**config.mk**
```make
export PLATFORM = ihp-sg13g2
export DESIGN_NAME = tdm_slot_sched
export DESIGN_NICKNAME = d
export VERILOG_FILES = /design/src/rtl/tdm_slot_sched.sv
export SDC_FILE = /design/constraint.sdc
export NUM_CORES = 1
export LEC_CHECK = 0
export ABC_AREA = 1
export BUFFER_PORTS_ARGS = -buffer_cell sg13g2_buf_2
export CAP_MARGIN = 20
export CORE_MARGIN = 24
export CORE_UTILIZATION = 40
export CTS_CLUSTER_DIAMETER = 30
export DETAILED_ROUTE_END_ITERATION = 12
export GPL_TIMING_DRIVEN = 0
export HOLD_SLACK_MARGIN = 0.02
export PLACE_DENSITY_LB_ADDON = 0.12
export SLEW_MARGIN = 10
export SYNTH_ARGS = -nofsm -noshare
export SYNTH_HDL_FRONTEND = slang
export SYNTH_SLANG_ARGS = --single-unit
```
**constraint.sdc**
```tcl
create_clock -name clk -period 1.35 [get_ports clk]
set_clock_uncertainty 0.2 [all_clocks]
set_input_delay 0.2025 -clock clk [delete_from_list [all_inputs] [get_ports clk]]
set_output_delay 0.2025 -clock clk [all_outputs]
set_load 0.01 [all_outputs]
```
**src/rtl/tdm_slot_sched.sv**
```systemverilog
// ST-bus frame aligner and per-slot scheduler for the shared converter datapath.
// Optional macro SLOT_REUSE_EN: idle slots are handed out round-robin among requesters.
module tdm_slot_sched #(
    parameter int NSLOT      = 32,
    parameter int NREQ       = 4,
    parameter int C4_PER_BIT = 2,
    parameter int SYNC_LOSS  = 3
) (
    input  logic                     clk,
    input  logic                     reset,
    input  logic                     f0,
    input  logic                     c4,
    input  logic                     wr,
    input  logic [$clog2(NSLOT)-1:0] waddr,
    input  logic [7:0]               wdata,
    output logic [7:0]               rdata,
    input  logic [NREQ-1:0]          req,
    output logic [NREQ-1:0]          grant,
    output logic [$clog2(NSLOT)-1:0] slot_num,
    output logic [2:0]               bit_num,
    output logic                     slot_start,
    output logic                     frame_start,
    output logic                     sync_ok,
    output logic                     frame_err,
    output logic [1:0]               fsm_state
);

    localparam int SW        = $clog2(NSLOT);
    localparam int CW        = $clog2(C4_PER_BIT);
    localparam int PW        = SW + 3 + CW;
    localparam int FRAME_LEN = NSLOT * 8 * C4_PER_BIT;
    localparam int MW        = $clog2(SYNC_LOSS + 1);

    typedef enum logic [1:0] {
        HUNT     = 2'd0,
        LOCKED   = 2'd1,
        FLYWHEEL = 2'd2
    } state_t;

    state_t        state;
    logic [PW-1:0] cnt;
    logic [MW-1:0] miss_cnt;
    logic          tick_q;
    logic          c4_s1, c4_s2, c4_s3;
    logic          f0_s1, f0_s2, f0_prev;
    logic          c4_rise, f0_det, wrap;
    logic [2:0]    tbl [NSLOT];
    logic [2:0]    entry;
    logic [1:0]    owner;
    logic [3:0]    req_x;
    logic [3:0]    grant_x;
    logic          unused_wdata;

    assign unused_wdata = ^wdata[6:2];
    assign c4_rise      = c4_s2 & ~c4_s3;
    assign f0_det       = c4_rise & ~f0_s2 & f0_prev;
    assign wrap         = (cnt == PW'(FRAME_LEN - 1));
    assign slot_num     = cnt[PW-1:CW+3];
    assign bit_num      = cnt[CW+2:CW];
    assign fsm_state    = state;

`ifdef SLOT_REUSE_EN
    logic [1:0] rr_ptr;
    logic [1:0] rr_next;
    logic [1:0] rr_idx;
    logic       rr_found;
`endif

    // Requester grant: a request level is sampled once per slot; the grant is held to slot end.
    always_comb begin
        req_x = '0;
        req_x[NREQ-1:0] = req;
        entry   = tbl[slot_num];
        owner   = entry[1:0];
        grant_x = '0;
        if (entry[2] && (int'(owner) < NREQ) && req_x[owner]) begin
            grant_x[owner] = 1'b1;
        end
`ifdef SLOT_REUSE_EN
        rr_next  = rr_ptr;
        rr_idx   = '0;
        rr_found = 1'b0;
        if (grant_x == 4'b0) begin
            for (int k = 0; k < NREQ; k++) begin
                rr_idx = 2'((int'(rr_ptr) + k) % NREQ);
                if (!rr_found && req_x[rr_idx]) begin
                    rr_found        = 1'b1;
                    grant_x[rr_idx] = 1'b1;
                    rr_next         = 2'((int'(rr_idx) + 1) % NREQ);
                end
            end
        end
`endif
    end

    always_ff @(posedge clk or negedge reset) begin
        if (!reset) begin
            c4_s1       <= 1'b0;
            c4_s2       <= 1'b0;
            c4_s3       <= 1'b0;
            f0_s1       <= 1'b1;
            f0_s2       <= 1'b1;
            f0_prev     <= 1'b1;
            state       <= HUNT;
            cnt         <= '0;
            miss_cnt    <= '0;
            tick_q      <= 1'b0;
            slot_start  <= 1'b0;
            frame_start <= 1'b0;
            sync_ok     <= 1'b0;
            frame_err   <= 1'b0;
            grant       <= '0;
`ifdef SLOT_REUSE_EN
            rr_ptr      <= '0;
`endif
        end else begin
            c4_s1       <= c4;
            c4_s2       <= c4_s1;
            c4_s3       <= c4_s2;
            f0_s1       <= f0;
            f0_s2       <= f0_s1;
            tick_q      <= 1'b0;
            frame_err   <= 1'b0;
            slot_start  <= tick_q && (cnt[CW+2:0] == '0);
            frame_start <= tick_q && (cnt == '0);

            if (slot_start && state != HUNT) begin
                grant <= grant_x[NREQ-1:0];
`ifdef SLOT_REUSE_EN
                rr_ptr <= rr_next;
`endif
            end

            if (c4_rise) begin
                f0_prev <= f0_s2;
                case (state)
                    HUNT: begin
                        grant <= '0;
                        if (f0_det) begin
                            cnt      <= '0;
                            miss_cnt <= '0;
                            state    <= LOCKED;
                            sync_ok  <= 1'b1;
                            tick_q   <= 1'b1;
                        end
                    end
                    LOCKED: begin
                        tick_q <= 1'b1;
                        cnt    <= cnt + PW'(1);
                        if (f0_det && !wrap) begin
                            frame_err <= 1'b1;
                            cnt       <= '0;
                        end else if (wrap && !f0_det) begin
                            state    <= FLYWHEEL;
                            miss_cnt <= MW'(1);
                        end
                    end
                    FLYWHEEL: begin
                        tick_q <= 1'b1;
                        cnt    <= cnt + PW'(1);
                        if (f0_det) begin
                            frame_err <= !wrap;
                            cnt       <= '0;
                            miss_cnt  <= '0;
                            state     <= LOCKED;
                        end else if (wrap) begin
                            miss_cnt <= miss_cnt + MW'(1);
                            // Last tolerated miss: drop lock, park the counter and release the datapath.
                            if (miss_cnt == MW'(SYNC_LOSS - 1)) begin
                                state   <= HUNT;
                                sync_ok <= 1'b0;
                                tick_q  <= 1'b0;
                                cnt     <= '0;
                                grant   <= '0;
                            end
                        end
                    end
                    default: begin
                        state <= HUNT;
                        grant <= '0;
                    end
                endcase
            end
        end
    end

    // Table write and readback; the arbiter reads the pre-write entry on a same-edge collision.
    always_ff @(posedge clk or negedge reset) begin
        if (!reset) begin
            for (int i = 0; i < NSLOT; i++) begin
                tbl[i] <= '0;
            end
            rdata <= '0;
        end else begin
            if (wr) begin
                tbl[waddr] <= {wdata[7], wdata[1:0]};
            end
            rdata <= {tbl[waddr][2], 5'b0, tbl[waddr][1:0]};
        end
    end

endmodule

```
# Word level (Yosys, flattened, before mapping)
# Index checks and enable logic that the tools add are counted.
dict set report classes {
  shifts 0
  div_mod_pow 0
  eq_ne 12
  n_reduce_logical 20
  add_sub_neg 2
  order_cmp 5
  mul 0
  n_bitwise 7
  muxes 54
}
# op n
set op_table {}
lappend op_table {{bitwise mux 96 bit} 1}
lappend op_table {{two-way mux 9 bit} 5}
lappend op_table {{binary-select mux 3 bit (select 5 bit)} 2}
lappend op_table {{case mux 9 bit (3 select lines)} 1}
lappend op_table {{two-way mux 4 bit} 6}
lappend op_table {{two-way mux 2 bit} 11}
lappend op_table {{AND reduction 6 bit} 3}
lappend op_table {{demux 3 bit (select 5 bit)} 1}
lappend op_table {{two-way mux 3 bit} 5}
lappend op_table {{two-way mux 1 bit} 14}
lappend op_table {{greater-or-equal comparator 6 bit, second input constant} 2}
lappend op_table {{!= test 2 bit, second input constant} 6}
lappend op_table {{inverter 5 -> 6 bit} 2}
lappend op_table {{case mux 2 bit (3 select lines)} 2}
lappend op_table {{adder 9 x 1 -> 9 bit, second input constant} 1}
lappend op_table {{== test 9 bit, second input constant} 1}
lappend op_table {{logical NOT 9 bit} 1}
lappend op_table {{logical AND 1 bit} 8}
lappend op_table {{case mux 4 bit (2 select lines)} 1}
lappend op_table {{less-than comparator 6 x 1 -> 1 bit, second input constant} 1}
lappend op_table {{!= test 3 bit, second input constant} 2}
lappend op_table {{== test 2 bit, second input constant} 2}
lappend op_table {{logical NOT 4 bit} 1}
lappend op_table {{case mux 1 bit (2 select lines)} 2}
lappend op_table {{14 further kinds} 19}
dict set report word_totals {
  wordCells 148
  ramBits 0
  n_memories 0
  regBits 127
  latch_bits 0
  output_inout_bits 26
  input_bits 22
  mem_bits_ro 0
}

# Longest topological paths before layout
# Gate-level depths: netlist (run 1).
dict set report depth {
  ltp_word 15
  ltp_mapped 17
  mapped_depth_nobuf 16
}

# Worst setup path before layout (run 1)
# No wires, ideal clock.
dict set report synth_timing {
  kind {register to register}
  startpoint {register cnt[6]}
  endpoint {register grant[0]}
  synth_period_minus_slack_ps 1479
  t_arrival_ps 1155
  stages_incl_launch_ff 17
  setup_slack_ps -129
  path_buffers 3
  t_required_ps 1026
  setup_time_ps 124
  cell_sequence {dfrbpq_1 > buf_16 > buf_8 > buf_8 > nand2b_1 > nand3_1 > nand2_2 > nand2_1 > nor2b_1 > nor2_1 > nor2_1 > nand2_1 > nor2b_2 > nor2_2 > nand2_2 > nand3_1 > a21oi_1}
}
dict set report synth_via {
  elab_chain_cells 15
  elab_cells_between_ends 20
  classes_between {order compare (2); eq/ne (1); mux (14); bitwise (1); reduce/logical (2)}
}
# element line
set synth_lines {}
lappend synth_lines {{start, declared} 41} ;# logic [PW-1:0] cnt;
lappend synth_lines {{start signal, assigned} 149} ;# cnt <= cnt + PW'(1);
lappend synth_lines {{start signal, assigned} 160} ;# cnt <= cnt + PW'(1);
lappend synth_lines {{inverter 5 -> 6 bit (implied by the code)} 73} ;# entry = tbl[slot_num];
lappend synth_lines {{binary-select mux 3 bit (select 5 bit)} 73}
lappend synth_lines {{two-way mux 3 bit (implied by the code) (2 in a row)} 73}
lappend synth_lines {{less-than comparator 2 x 3 -> 1 bit (implied by the code) / greater-or-equal comparator 2 x 1 -> 1 bit (equally long branches)} 77} ;# grant_x[owner] = 1'b1;
lappend synth_lines {{logical AND 1 bit (implied by the code)} 77}
lappend synth_lines {{two-way mux 1 bit (implied by the code)} 77}
lappend synth_lines {{demux 1 bit (select 2 bit)} 77}
lappend synth_lines {{two-way mux 4 bit} 76} ;# if (entry[2] && (int'(owner) < NREQ) && req_x[owner]) begin
lappend synth_lines {{two-way mux 4 bit} 127} ;# if (slot_start && state != HUNT) begin
lappend synth_lines {{two-way mux 4 bit} 169} ;# if (miss_cnt == MW'(SYNC_LOSS - 1)) begin
lappend synth_lines {{two-way mux 4 bit} 166} ;# end else if (wrap) begin
lappend synth_lines {{two-way mux 4 bit} 161} ;# if (f0_det) begin
lappend synth_lines {{case mux 4 bit (2 select lines)} 136} ;# case (state)
lappend synth_lines {{two-way mux 4 bit (*)} 134} ;# if (c4_rise) begin
lappend synth_lines {{end signal, assigned} 128} ;# grant <= grant_x[NREQ-1:0];
lappend synth_lines {{end, declared} 18} ;# output logic [NREQ-1:0] grant,
# Mark *: on every way between the ends. The rest lies on a longest branch, timed or not. The select of a mux whose other input is x is not followed.
# A chain may end at the register's enable or synchronous reset.

# Worst setup path after layout (run 1)
dict set report layout_timing {
  startpoint {register cnt[6]}
  endpoint {register grant[1]}
}
# The elaborated chain is that of the path after synthesis.

==> results of run 1 <==
==> area by class of cell <==
cell class              count  area (sq um)  area share [%]
plain buffers              57           691            4.36
clock buffers              52          1530            9.62
clock inverters             1          5.44          0.0343
inverters                  64           376            2.37
multi-input cells         628          5580            35.2
flip-flops and latches    127          6230            39.3
tie cells                   5          36.3           0.229
repair buffers            146          1420            8.93
==> what timing repair did <==
item,CTS,global route
hold endpoints to repair,15,0
setup buffers,83,22
endpoints found under the setup margin,23,24
hold buffers,11,0
gates resized for setup,45,40
pin swaps,27,27
==> report_power, final <==
group	total, mW	switching, mW	internal (mW)
sequential	6.40	0.399	6.00
clock	4.97	1.43	3.53
combinational	1.57	0.905	0.669
total	12.9	2.74	10.2
==> logic make-up after synthesis <==
| logic type | count (synthesis) |
|---|---|
| other | 1 |
| buffers and inverters | 121 |
| XOR/XNOR | 1 |
| AND/OR/NAND/NOR | 396 |
| AO/OA/AOI/OAI | 231 |
| flip-flops | 127 |
==> path summary, 6_finish.rpt <==
kind / from / endpoint / cells past startpoint
setup / recovery: cnt[6] / grant[1] / 18
hold / removal: reset / tbl[6] / 2
setup reg to reg: cnt[6] / grant[1] / 18
hold reg to reg: sync_ok / sync_ok / 2
max in group asynchronous: reset / tbl[32] / 5
min in group clk: req[3] / grant[2] / 7
==> flip-flops by register name, summed over array words and instances (netlist names) <==
register	flops
cnt	9
frame_start	1
tbl	96
f0_prev	1
sync_ok	1
fsm_state	2
f0_s2	1
miss_cnt	2
slot_start	1
rdata	3
f0_s1	1
c4_s3	1
c4_s2	1
frame_err	1
grant	4
tick_q	1
c4_s1	1
==> cells in the final DEF, fill, tap and decap left out, types with 22 or more instances in the layout <==
cell      count
a21oi_1      56
a22oi_1      53
buf_1       115
buf_16       22
buf_2        59
buf_8        43
dfrbpq_1    123
inv_1        56
nand2_1     210
nand2_2      24
nand2b_1     31
nand3_1      47
nor2_1       24
o21ai_1     112
==> Yosys cell counts, types with 5 or more instances <==
master / instances
nand2b_1: 31
nand2_2: 9
a21oi_1: 64
a22oi_1: 53
nor2_2: 8
nand2_1: 225
o21ai_1: 112
buf_2: 5
buf_8: 11
nor2_1: 33
nor4_1: 6
inv_1: 59
nand3_1: 47
buf_1: 40
nor2b_1: 14
nor3_1: 15
dfrbpq_1: 127
==> metal layers <==
metal,global-route usage [%],share of wire (%),routed length [microns],up-vias
Metal1,-,-,-,3432
Metal2,20.4,48,16200,3218
Metal5,0.0408,0.24,80,-
Metal3,15.0,46,15700,222
Metal4,0.711,5.6,1910,4
==> metrics.log, run 1 <==
INFO  metric run_status = finished with violations
INFO  metric failed_checks = max-fanout violations, negative setup slack
INFO  metric critical_path_required = 1390 ps
INFO  metric drtPass1Iterations = 4
INFO  metric synthMuxAreaShare = 0%
INFO  metric whs = 12.6 ps
INFO  metric max_freq = 0.541 GHz
INFO  metric cts-root-buf = buf_8
INFO  metric max_fanout_violation_count = 1
INFO  metric routability_congestion_estimate = 0.516
INFO  metric total_leakage_power = 1050 nW
INFO  metric setup_slack = -499 ps
INFO  metric grt-ovfl-total = 0
INFO  metric first_pass_grt_wire_length = 50,800 microns
INFO  metric layout.core_utilization = 51.4%
INFO  metric via_count = 6,876
INFO  metric number_of_flip_flops_and_latches_in_the_synthesized_netlist = 127
INFO  metric period_share = 137%
INFO  metric post_route_cells_drive_above_1_share = 18.8%
INFO  metric num-fill-cells = 1,765
INFO  metric aggregate_global_route_resource_usage = 8.87%
INFO  metric timing_hold_violations_final = 0
INFO  metric number_of_global_route_vias_before_repair = 7,035
INFO  metric worstPathMaxFanout = 6
INFO  metric fp-row-count = 46
INFO  metric ir_drop = 11,600 uV
INFO  metric place_worst_setup_slack = -1150 ps
INFO  metric delay_of_the_slowest_cell_on_the_worst_path = 230 ps
INFO  metric buffer_depth_of_the_longest_clock_path = 3
INFO  metric post-route-min-period = 1850 ps
INFO  metric synthesis.yosys.warnings = 1
INFO  metric tritoncts = done
INFO  metric dp_cells = 967
INFO  metric floorplan.io_pins = 48
INFO  metric die-width = 226 microns
INFO  metric drt.antenna.violating_nets = 0
INFO  metric portBuffers = 33
INFO  metric fin_tns_setup = -3210 ps
INFO  metric path_cells = buf_16 -> buf_16 -> buf_16 -> buf_16 -> buf_2 -> nor3_1 -> nor2_1 -> nand2_2 -> nand2_1 -> nor2b_1 -> nand2_1 -> nand2_2 -> nand2_2 -> nor2b_1 -> nor2_2 -> nand2_2 -> nand3_1 -> a21oi_1
INFO  metric syn-instance-count = 877
INFO  metric placed_instance_area = 0.0134 sq mm
INFO  metric post_synth_num_cell_types = 27
INFO  metric worstSetupPathType = reg2reg
INFO  metric core_area = 0.0309 sq mm
INFO  metric cp_top_family = simple AND/OR/NAND/NOR gates
INFO  metric setup_repair_after_global_routing_missed_its_margin = yes
INFO  metric finalMaxSlewViolations = 0
INFO  metric layout-area-overhead-vs-synth = 25.5%
INFO  metric layoutNonFillerInstCount = 1,080
INFO  metric post_synth_and_or_nand_nor_area_fraction = 25.3%
INFO  metric cellPowerDensity = 816 mW/mm^2
INFO  metric synth_comb_area_leader = simple AND/OR/NAND/NOR gates
INFO  metric layout.cell_area.non_filler = 0.0159 sq mm
INFO  metric synthDominantCellAreaShare = 49.2%
INFO  metric synth_top_flop_cell = dfrbpq_1
INFO  metric post_synth_main_area_contributors = dfrbpq_1, nand2_1, o21ai_1
INFO  metric drt-initial-drc-count = 409
INFO  metric timing.max_cap.violations = 0
INFO  metric routed_via_density = 6.37
INFO  metric cts.htree.levels = 5
INFO  metric final-setup-viol-count = 12
INFO  metric arrival_time_of_data_at_the_critical_path_endpoint = 1890 ps
INFO  metric initial_utilization = 40.9%
INFO  metric synth_sequential_area_ratio = 49.2%
INFO  metric synth_compound_area_share = 17.4%
INFO  metric grt_antenna_before_repair = 0
INFO  metric max_slew_margin = 80.7%
INFO  metric route.detailed.drc = 0
INFO  metric synth_area_leader_cell = dfrbpq_1
INFO  metric die-area = 0.0510 sq mm
INFO  metric post_synth.cell_area_avg = 14.4 sq um
INFO  metric tap-cell-count = 0
INFO  metric r2r_slack = -500 ps
INFO  metric final_nets = 1,100
INFO  metric tritoncts_num_sinks = 127
INFO  metric xor_xnor_cell_area_share_of_the_yosys_netlist = 0.115%
INFO  metric insertedDiodeCount = 0
INFO  metric max_slew.worst_pin.slew = 483 ps
INFO  metric timing.hold.worst.class = in2async
INFO  metric crit_path_top_delay_cell = dfrbpq_2
INFO  metric clock_transition_at_the_registers_of_the_reported_paths = 20 ps
INFO  metric pin_count_of_the_biggest_net_entering_global_routing = 17
INFO  metric post_synth_instance_area = 0.0126 sq mm
INFO  metric path_buf_inv = 5
INFO  metric drt_wl_total = 33,900 microns
INFO  metric detailedPlacementHpwl = 25,300 microns
INFO  metric avgRoutedWirePerCell = 31.4 microns
INFO  metric cts-buffers-inserted = 49
INFO  metric worst_skew_pair.late_latency = 370 ps
INFO  metric critical_path.endpoint_type = flop
INFO  metric fin_total_pwr = 12.9 mW
INFO  metric floorplan.die.height = 226 microns
INFO  metric critPathLaunchType = flop
(Power assumes the default switching activity.)
==> run 2, diff against run 1 <==
ABC_AREA = not set   (was 1)
CORE_UTILIZATION = 55   (was 40)
==> metrics.log, run 2 <==
INFO  metric run_status = finished with violations
INFO  metric failed_checks = max-fanout violations, negative setup slack
INFO  metric die-area = 0.0406 sq mm (-20%)
INFO  metric cts-buffers-inserted = 49 (unchanged)
INFO  metric timing.hold.worst.class = in2reg
INFO  metric insertedDiodeCount = 0 (unchanged)
INFO  metric layout.area.seq = 0.00623 sq mm (about the same)
INFO  metric grt_antenna_before_repair = 0 (unchanged)
INFO  metric fp-row-count = 39 (-15%)
INFO  metric fin_total_pwr = 13.0 mW (+0.46%)
INFO  metric synth_compound_area_share = 4.86% (-13 points)
INFO  metric cts.htree.levels = 5 (unchanged)
INFO  metric combinationalPowerShare = 12.7% (+0.5 points)
INFO  metric most_numerous_cell_in_the_yosys_netlist = dfrbpq_1
INFO  metric detailedPlacementHpwl = 22,600 microns (-11%)
INFO  metric post_synth_and_or_nand_nor_area_fraction = 10.6% (-15 points)
INFO  metric synthDominantCellAreaShare = 48.1% (-1.1 points)
INFO  metric buffer_depth_of_the_longest_clock_path = 3 (unchanged)
INFO  metric period_share = 127% (-9.9 points)
INFO  metric worstSetupPathType = reg2reg
INFO  metric ir_drop = 13,900 uV (+19%)
INFO  metric multi_input_area = 0.00608 sq mm (+8.9%)
INFO  metric syn-instance-count = 584 (-33%)
INFO  metric critPathLaunchType = flop
INFO  metric max_fanout_violation_count = 1 (unchanged)
INFO  metric share_clk_of_total_power = 38.2% (-0.2 points)
INFO  metric final_nets = 807 (-27%)
INFO  metric power_report.internal_total = 10.4 mW (+2.3%)
INFO  metric max_slew_margin = 84.7% (+3.9 points)
INFO  metric synth_area_leader_cell = dfrbpq_1
INFO  metric grt-ovfl-total = 0 (unchanged)
INFO  metric layout.core_utilization = 72.1% (+21 points)
INFO  metric crit_path_top_delay_cell = mux4_1
INFO  metric delay_of_the_slowest_cell_on_the_worst_path = 260 ps (+30 ps)
INFO  metric synth.cells.most_frequent = dfrbpq_1, mux2_1, nor2_1
INFO  metric cts-root-buf = buf_8
INFO  metric floorplan.die.height = 201 microns (-11%)
INFO  metric post_synth_instance_area = 0.0129 sq mm (+2.4%)
INFO  metric routability_congestion_estimate = 0.496 (-3.7%)
INFO  metric finalMaxSlewViolations = 0 (unchanged)
INFO  metric avgRoutedWirePerCell = 40.1 microns (+28%)
INFO  metric path_cells = buf_2 -> mux4_1 -> a22oi_1 -> and4_1 -> nor4_2 -> buf_1 -> nand3b_1 -> o21ai_1
INFO  metric floorplan.io_pins = 48 (unchanged)
INFO  metric biggestRegsByFlops = tbl x96, cnt x9, grant x4
INFO  metric max_slew.worst_pin.slew = 384 ps (-98.8 ps)
INFO  metric total_leakage_power = 546 nW (-48%)
INFO  metric highest_count_cells_in_the_layout_ignoring_fill_and_taps = mux2_1, dfrbpq_1, buf_1
INFO  metric pin_count_of_the_biggest_net_entering_global_routing = 17 (unchanged)
INFO  metric post_route_cells_drive_above_1_share = 23.1% (+4.3 points)
INFO  metric drt.antenna.violating_nets = 0 (unchanged)
INFO  metric post_synth.cell_area_avg = 22.2 sq um (+54%)
INFO  metric arrival_time_of_data_at_the_critical_path_endpoint = 1750 ps (-140 ps)
INFO  metric tap-cell-count = 0 (unchanged)
INFO  metric tritoncts_num_sinks = 127 (unchanged)
INFO  metric path_buf_inv = 2 (-3)
INFO  metric drtPass1Iterations = 5 (+1)
INFO  metric timing.max_cap.violations = 0 (unchanged)
INFO  metric setup_slack = -366 ps (+134 ps)
INFO  metric synthMuxAreaShare = 30.1% (+30 points)
INFO  metric post-route-min-period = 1720 ps (-134 ps)
INFO  metric tritoncts = done
INFO  metric synth_sequential_area_ratio = 48.1% (-1.1 points)
INFO  metric synthesis.yosys.warnings = 1 (unchanged)
INFO  metric power.sequential.fraction = 49.1% (-0.3 points)
INFO  metric post_synth_main_area_contributors = dfrbpq_1, mux2_1, mux4_1
INFO  metric routed_via_density = 7.40 (+16%)
INFO  metric p_switching = 2.56 mW (-6.4%)
INFO  metric core_area = 0.0226 sq mm (-27%)
INFO  metric die-width = 201 microns (-11%)
INFO  metric layout-area-overhead-vs-synth = 25.7%
INFO  metric critical_path.endpoint_type = flop
INFO  metric initial_utilization = 57.3% (+16 points)
INFO  metric timing_hold_violations_final = 0 (unchanged)
INFO  metric setup_repair_after_global_routing_missed_its_margin = yes
INFO  metric drt_wl_total = 31,400 microns (-7.3%)
INFO  metric via_count = 5,799 (-16%)
INFO  metric worst_skew_pair.late_latency = 380 ps (about the same)
INFO  metric place_worst_setup_slack = -825 ps (+327 ps)
INFO  metric cellPowerDensity = 799 mW/mm^2 (-2.1%)
INFO  metric mostFrequentLayoutCell = mux2_1
INFO  metric final-setup-viol-count = 16 (+4)
INFO  metric critical_path_required = 1390 ps (about the same)
INFO  metric aggregate_global_route_resource_usage = 10.4% (+1.6 points)
INFO  metric largest_register_ffs = 96 (unchanged)
INFO  metric number_of_flip_flops_and_latches_in_the_synthesized_netlist = 127 (unchanged)
INFO  metric max_flop_register = tbl
INFO  metric cp_top_family = simple AND/OR/NAND/NOR gates
INFO  metric worstPathMaxFanout = 5 (-1)
INFO  metric drt-initial-drc-count = 538 (+32%)
INFO  metric portBuffers = 32 (-3.0%)
INFO  metric power_switching_share = 19.7% (-1.4 points)
INFO  metric num-fill-cells = 899 (-49%)
INFO  metric number_of_global_route_vias_before_repair = 5,913 (-16%)
INFO  metric max_freq = 0.583 GHz (+7.8%)
INFO  metric route.detailed.drc = 0 (unchanged)
INFO  metric post_synth_num_cell_types = 36 (+33%)
INFO  metric synth_comb_area_leader = multiplexers
INFO  metric xor_xnor_cell_area_share_of_the_yosys_netlist = 0.224% (+0.11 points)
INFO  metric synth_top_flop_cell = dfrbpq_1
INFO  metric first_pass_grt_wire_length = 46,300 microns (-9.0%)
INFO  metric clock_transition_at_the_registers_of_the_reported_paths = 20 ps (about the same)
==> run 2: cell count changes in the layout (fill, tap and decap cells not counted), sizes merged, moves of 44 or more <==
cell   delta
a21oi    -53
inv      -57
mux2    +122
mux4     +44
nand2   -206
o21ai    -94
==> run 2: power by group through the flow <==
stage               Clock (mW)  Combinational (mW)  Sequential, mW
finish                    4.96                1.65            6.39
global route              5.16                1.76            6.44
CTS                       4.97                1.62            6.38
detailed placement           0                1.52            6.40
global placement             0                1.44            6.39
floorplan                    0                1.08            6.24
==> run 2: per-stage QoR <==
stage | TNS [ps] | hold slack (ps) | instance area [sq um] | instances
after floorplan | -71.9 | -16.4 | 13000 | 588
after global placement | -115450 | -15.0 | 13300 | 620
after detailed placement | -47180 | -13.9 | 13700 | 679
after CTS | -2050 | 56.5 | 16200 | 774
after global routing | -3970 | 74.7 | 16300 | 784
final | -2950 | 85.5 | 16300 | 784
==> run 2: final cells by class <==
type	count	share of cell area, %
Multi-Input combinational cell	383	37.4
Sequential cell	127	38.3
Tie cell	5	0.223
Timing Repair Buffer	152	10.6
Clock inverter	1	0.0334
Buffer	60	3.98
Inverter	7	0.245
Clock buffer	49	9.24
==> run 2: cell families after synthesis <==
| family | after synthesis |
|---|---|
| buf+inv | 73 |
| simple gates | 153 |
| flops | 127 |
| mux | 166 |
| xor+xnor | 2 |
| compound gates | 62 |
| other cells | 1 |
==> run 2: routing by layer <==
layer	vias up	wire [microns]	track usage, %
Metal2	2801	15800	26.0
Metal3	292	13600	16.2
Metal1	2704	-	-
Metal5	-	8	0
Metal4	2	1980	0.752
==> run 2: worst paths after layout <==
check                      cells past startpoint  endpoint  slack, ps  startpoint
max in group asynchronous                      5     f0_s1        130       reset
min in group asynchronous                      3   tbl[42]        150       reset
min                                            4  rdata[1]         90    waddr[0]
max reg2reg                                    8  grant[2]       -370      cnt[6]
max                                            8  grant[2]       -370      cnt[6]
min reg2reg                                    2  grant[1]         90    grant[1]
==> run 2: timing repair <==
item	in CTS	in global routing
resized for setup	87	23
hold buffers	13	0
setup buffers	36	20
setup endpoints to repair	33	24
pin swaps	40	28
endpoints found under the hold margin	22	0
==> run 2: worst reg2reg max path, delay by kind of cell, from the launching register on <==
family	cells	stage delay (ps)
AO/OA/AOI/OAI	2	210
AND/OR/NAND/NOR	3	420
flip-flops	1	250
multiplexers	1	260
buffers and inverters	2	230
==> run 3, diff against run 2 <==
ABC_AREA = 1   (was not set)
==> metrics.log, run 3 (synthesis gave the netlist of run 1 again) <==
INFO  metric metal3_wirelength = 14,800 microns (+9.0%)
INFO  metric portBuffers = 33 (+3.1%)
INFO  metric insertedDiodeCount = 0 (unchanged)
INFO  metric timing.rr.end = grant[3]
INFO  metric drt-initial-drc-count = 599 (+11%)
INFO  metric critPathLaunchType = flop
INFO  metric number_of_global_route_vias_before_repair = 7,000 (+18%)
INFO  metric tap-cell-count = 0 (unchanged)
INFO  metric max_slew_margin = 80.3% (-4.4 points)
INFO  metric max_flop_register = tbl
INFO  metric first_element_of_the_critical_path = cnt[6]
INFO  metric worst_skew_pair.late_latency = 380 ps (about the same)
INFO  metric route.detailed.drc = 0 (unchanged)
INFO  metric total_leakage_power = 527 nW (-3.6%)
INFO  metric avgRoutedWirePerCell = 31.0 microns (-23%)
INFO  metric cts.htree.levels = 5 (unchanged)
INFO  metric wl_metal4 = 3430 microns (+73%)
INFO  metric cp-endpoint = grant[3]
INFO  metric final_nets = 1,105 (+37%)
INFO  metric biggestRegsByFlops = tbl x96, cnt x9, grant x4
INFO  metric core_area = 0.0223 sq mm (-1.3%)
INFO  metric floorplan.die.height = 200 microns (-0.89%)
INFO  metric period_share = 138% (+11 points)
INFO  metric pin_count_of_the_biggest_net_entering_global_routing = 17 (unchanged)
INFO  metric buffer_depth_of_the_longest_clock_path = 3 (unchanged)
INFO  metric drt.antenna.violating_nets = 0 (unchanged)
INFO  metric cts-buffers-inserted = 49 (unchanged)
INFO  metric fp-row-count = 39 (unchanged)
INFO  metric cp_top_family = simple AND/OR/NAND/NOR gates
INFO  metric cellPowerDensity = 817 mW/mm^2 (+2.3%)
INFO  metric routability_congestion_estimate = 0.571 (+15%)
INFO  metric tritoncts = done
INFO  metric worstSetupPathType = reg2reg
INFO  metric setup_slack = -519 ps (-153 ps)
INFO  metric die-width = 200 microns (-0.89%)
INFO  metric first_pass_grt_wire_length = 49,900 microns (+7.9%)
INFO  metric drt_wl_total = 33,500 microns (+6.7%)
INFO  metric delay_of_the_slowest_cell_on_the_worst_path = 210 ps (-50 ps)
INFO  metric worstPathMaxFanout = 7 (+2)
INFO  metric highest_count_cells_in_the_layout_ignoring_fill_and_taps = nand2_1, dfrbpq_1, buf_1
INFO  metric layoutNonFillerInstCount = 1,083 (+38%)
INFO  metric timing.reg2reg.worst_path_depth = 16 (+8)
INFO  metric die-area = 0.0398 sq mm (-1.8%)
INFO  metric arrival_time_of_data_at_the_critical_path_endpoint = 1920 ps (+170 ps)
INFO  metric r2r_slack = -520 ps (-150 ps)
INFO  metric timing_hold_violations_final = 0 (unchanged)
INFO  metric critical_path_required = 1400 ps (about the same)
INFO  metric timing.max_cap.violations = 0 (unchanged)
INFO  metric path_common_cell = buf_16
INFO  metric floorplan.io_pins = 48 (unchanged)
INFO  metric failed_checks = max-fanout violations, negative setup slack
INFO  metric max_fanout_violation_count = 1 (unchanged)
INFO  metric timing.hold.worst.class = in2reg
INFO  metric setup_repair_after_global_routing_missed_its_margin = yes
INFO  metric timing.critical_path.depth = 16 (+8)
INFO  metric dr.max_layer_used = Metal5
INFO  metric detailedPlacementHpwl = 24,600 microns (+8.5%)
INFO  metric max_freq = 0.535 GHz (-8.2%)
INFO  metric crit_path_top_delay_cell = dfrbpq_2
INFO  metric critical_path.endpoint_type = flop
INFO  metric aggregate_global_route_resource_usage = 11.2% (+0.78 points)
INFO  metric largest_register_ffs = 96 (unchanged)
INFO  metric run_status = finished with violations
INFO  metric path_buf_inv = 7 (+5)
INFO  metric drtPass1Iterations = 5 (unchanged)
INFO  metric tritoncts_num_sinks = 127 (unchanged)
INFO  metric rr_startpoint = cnt[6]
INFO  metric mostFrequentLayoutCell = nand2_1
INFO  metric path_cells = buf_16 -> buf_16 -> buf_16 -> buf_16 -> buf_16 -> buf_16 -> buf_1 -> nand2b_1 -> nand3_1 -> nand3_1 -> nand3_1 -> nand3_1 -> nand2_1 -> nor2_2 -> nand3_1 -> a21oi_1
INFO  metric final-setup-viol-count = 19 (+3)
INFO  metric via_count = 7,363 (+27%)
INFO  metric max_slew.worst_pin.slew = 494 ps (+110 ps)
INFO  metric grt-ovfl-total = 0 (unchanged)
INFO  metric grt_antenna_before_repair = 0 (unchanged)
INFO  metric fin_tns_setup = -3230 ps (-285 ps)
INFO  metric cts-root-buf = buf_8
INFO  metric ir_drop = 16,800 uV (+21%)
INFO  metric post-route-min-period = 1870 ps (+153 ps)
INFO  metric finalMaxSlewViolations = 0 (unchanged)
INFO  metric post_route_cells_drive_above_1_share = 18.4% (-4.7 points)
INFO  metric initial_utilization = 56.7% (-0.62 points)
INFO  metric dp_cells = 970 (+43%)
INFO  metric layout-area-overhead-vs-synth = 25.4%
INFO  metric clock_transition_at_the_registers_of_the_reported_paths = 30 ps (about the same)
INFO  metric routed_via_density = 6.80 (-8.1%)
INFO  metric routedLengthmetal2 = 15,100 microns (-4.7%)
## run 3: cell type report
type,instances,area [sq um]
sequential,127,6230
buffer,57,697
fill,1022,6440
tie,5,36.3
inverter,64,377
clock buffer,50,1510
timing repair buffer,151,1420
multi-input combinational,628,5570
clock inverter,1,5.44
## run 3: how the worst min path moves through the flow
stage,startpoint,end,depth (start not counted)
global placement,c4_s1,c4_s2,0
CTS,waddr[4],tbl[86],4
detailed placement,f0_s1,f0_s2,0
finish,waddr[4],tbl[90],4
global route,waddr[4],tbl[82],4
floorplan,c4_s1,c4_s2,0
## run 3: per-stage QoR
stage          hold WS, ps  area, sq um  power (mW)  utilization [%]  worst slack, ps
2_1_floorplan        -16.4        12700        7.19                -            -86.9
3_3_place_gp         -15.5        13000        7.67             58.5             -788
3_5_place_dp         -12.1        13400        7.77             60.3            -1030
4_1_cts               31.2        15600        12.8             70.0             -463
5_1_grt               56.9        15900        13.4             71.1             -608
6_report              68.0        15900        13.0             71.1             -519
## run 3: timing repair
item / CTS / global route
hold endpoints to repair: 17 / 0
setup endpoints to repair: 22 / 23
setup buffers: 36 / 27
resized for setup: 39 / 37
pin swaps: 18 / 23
hold buffers: 12 / 0
## run 3: power by group
group          internal [mW]  total [mW]  switching (mW)
logic                  0.671        1.62           0.947
registers               6.00        6.40           0.405
clock network           3.52        4.94            1.42
total                   10.2        13.0            2.77
## run 3: routing by layer
| layer | track usage, % | up-vias |
|---|---|---|
| Metal1 | - | 3436 |
| Metal2 | 26.6 | 3406 |
| Metal3 | 18.0 | 496 |
| Metal4 | 1.10 | 25 |
| Metal5 | 0.124 | - |
## run 3: worst register-to-register path, stage by stage (launching register included)
cell and delay [ps]:
dfrbpq_2 210, buf_16 90, buf_16 70, buf_16 70
buf_16 70, buf_16 70, buf_16 70, buf_1 80
nand2b_1 50, nand3_1 80, nand3_1 60, nand3_1 130
nand3_1 80, nand2_1 90, nor2_2 100, nand3_1 130
a21oi_1 90
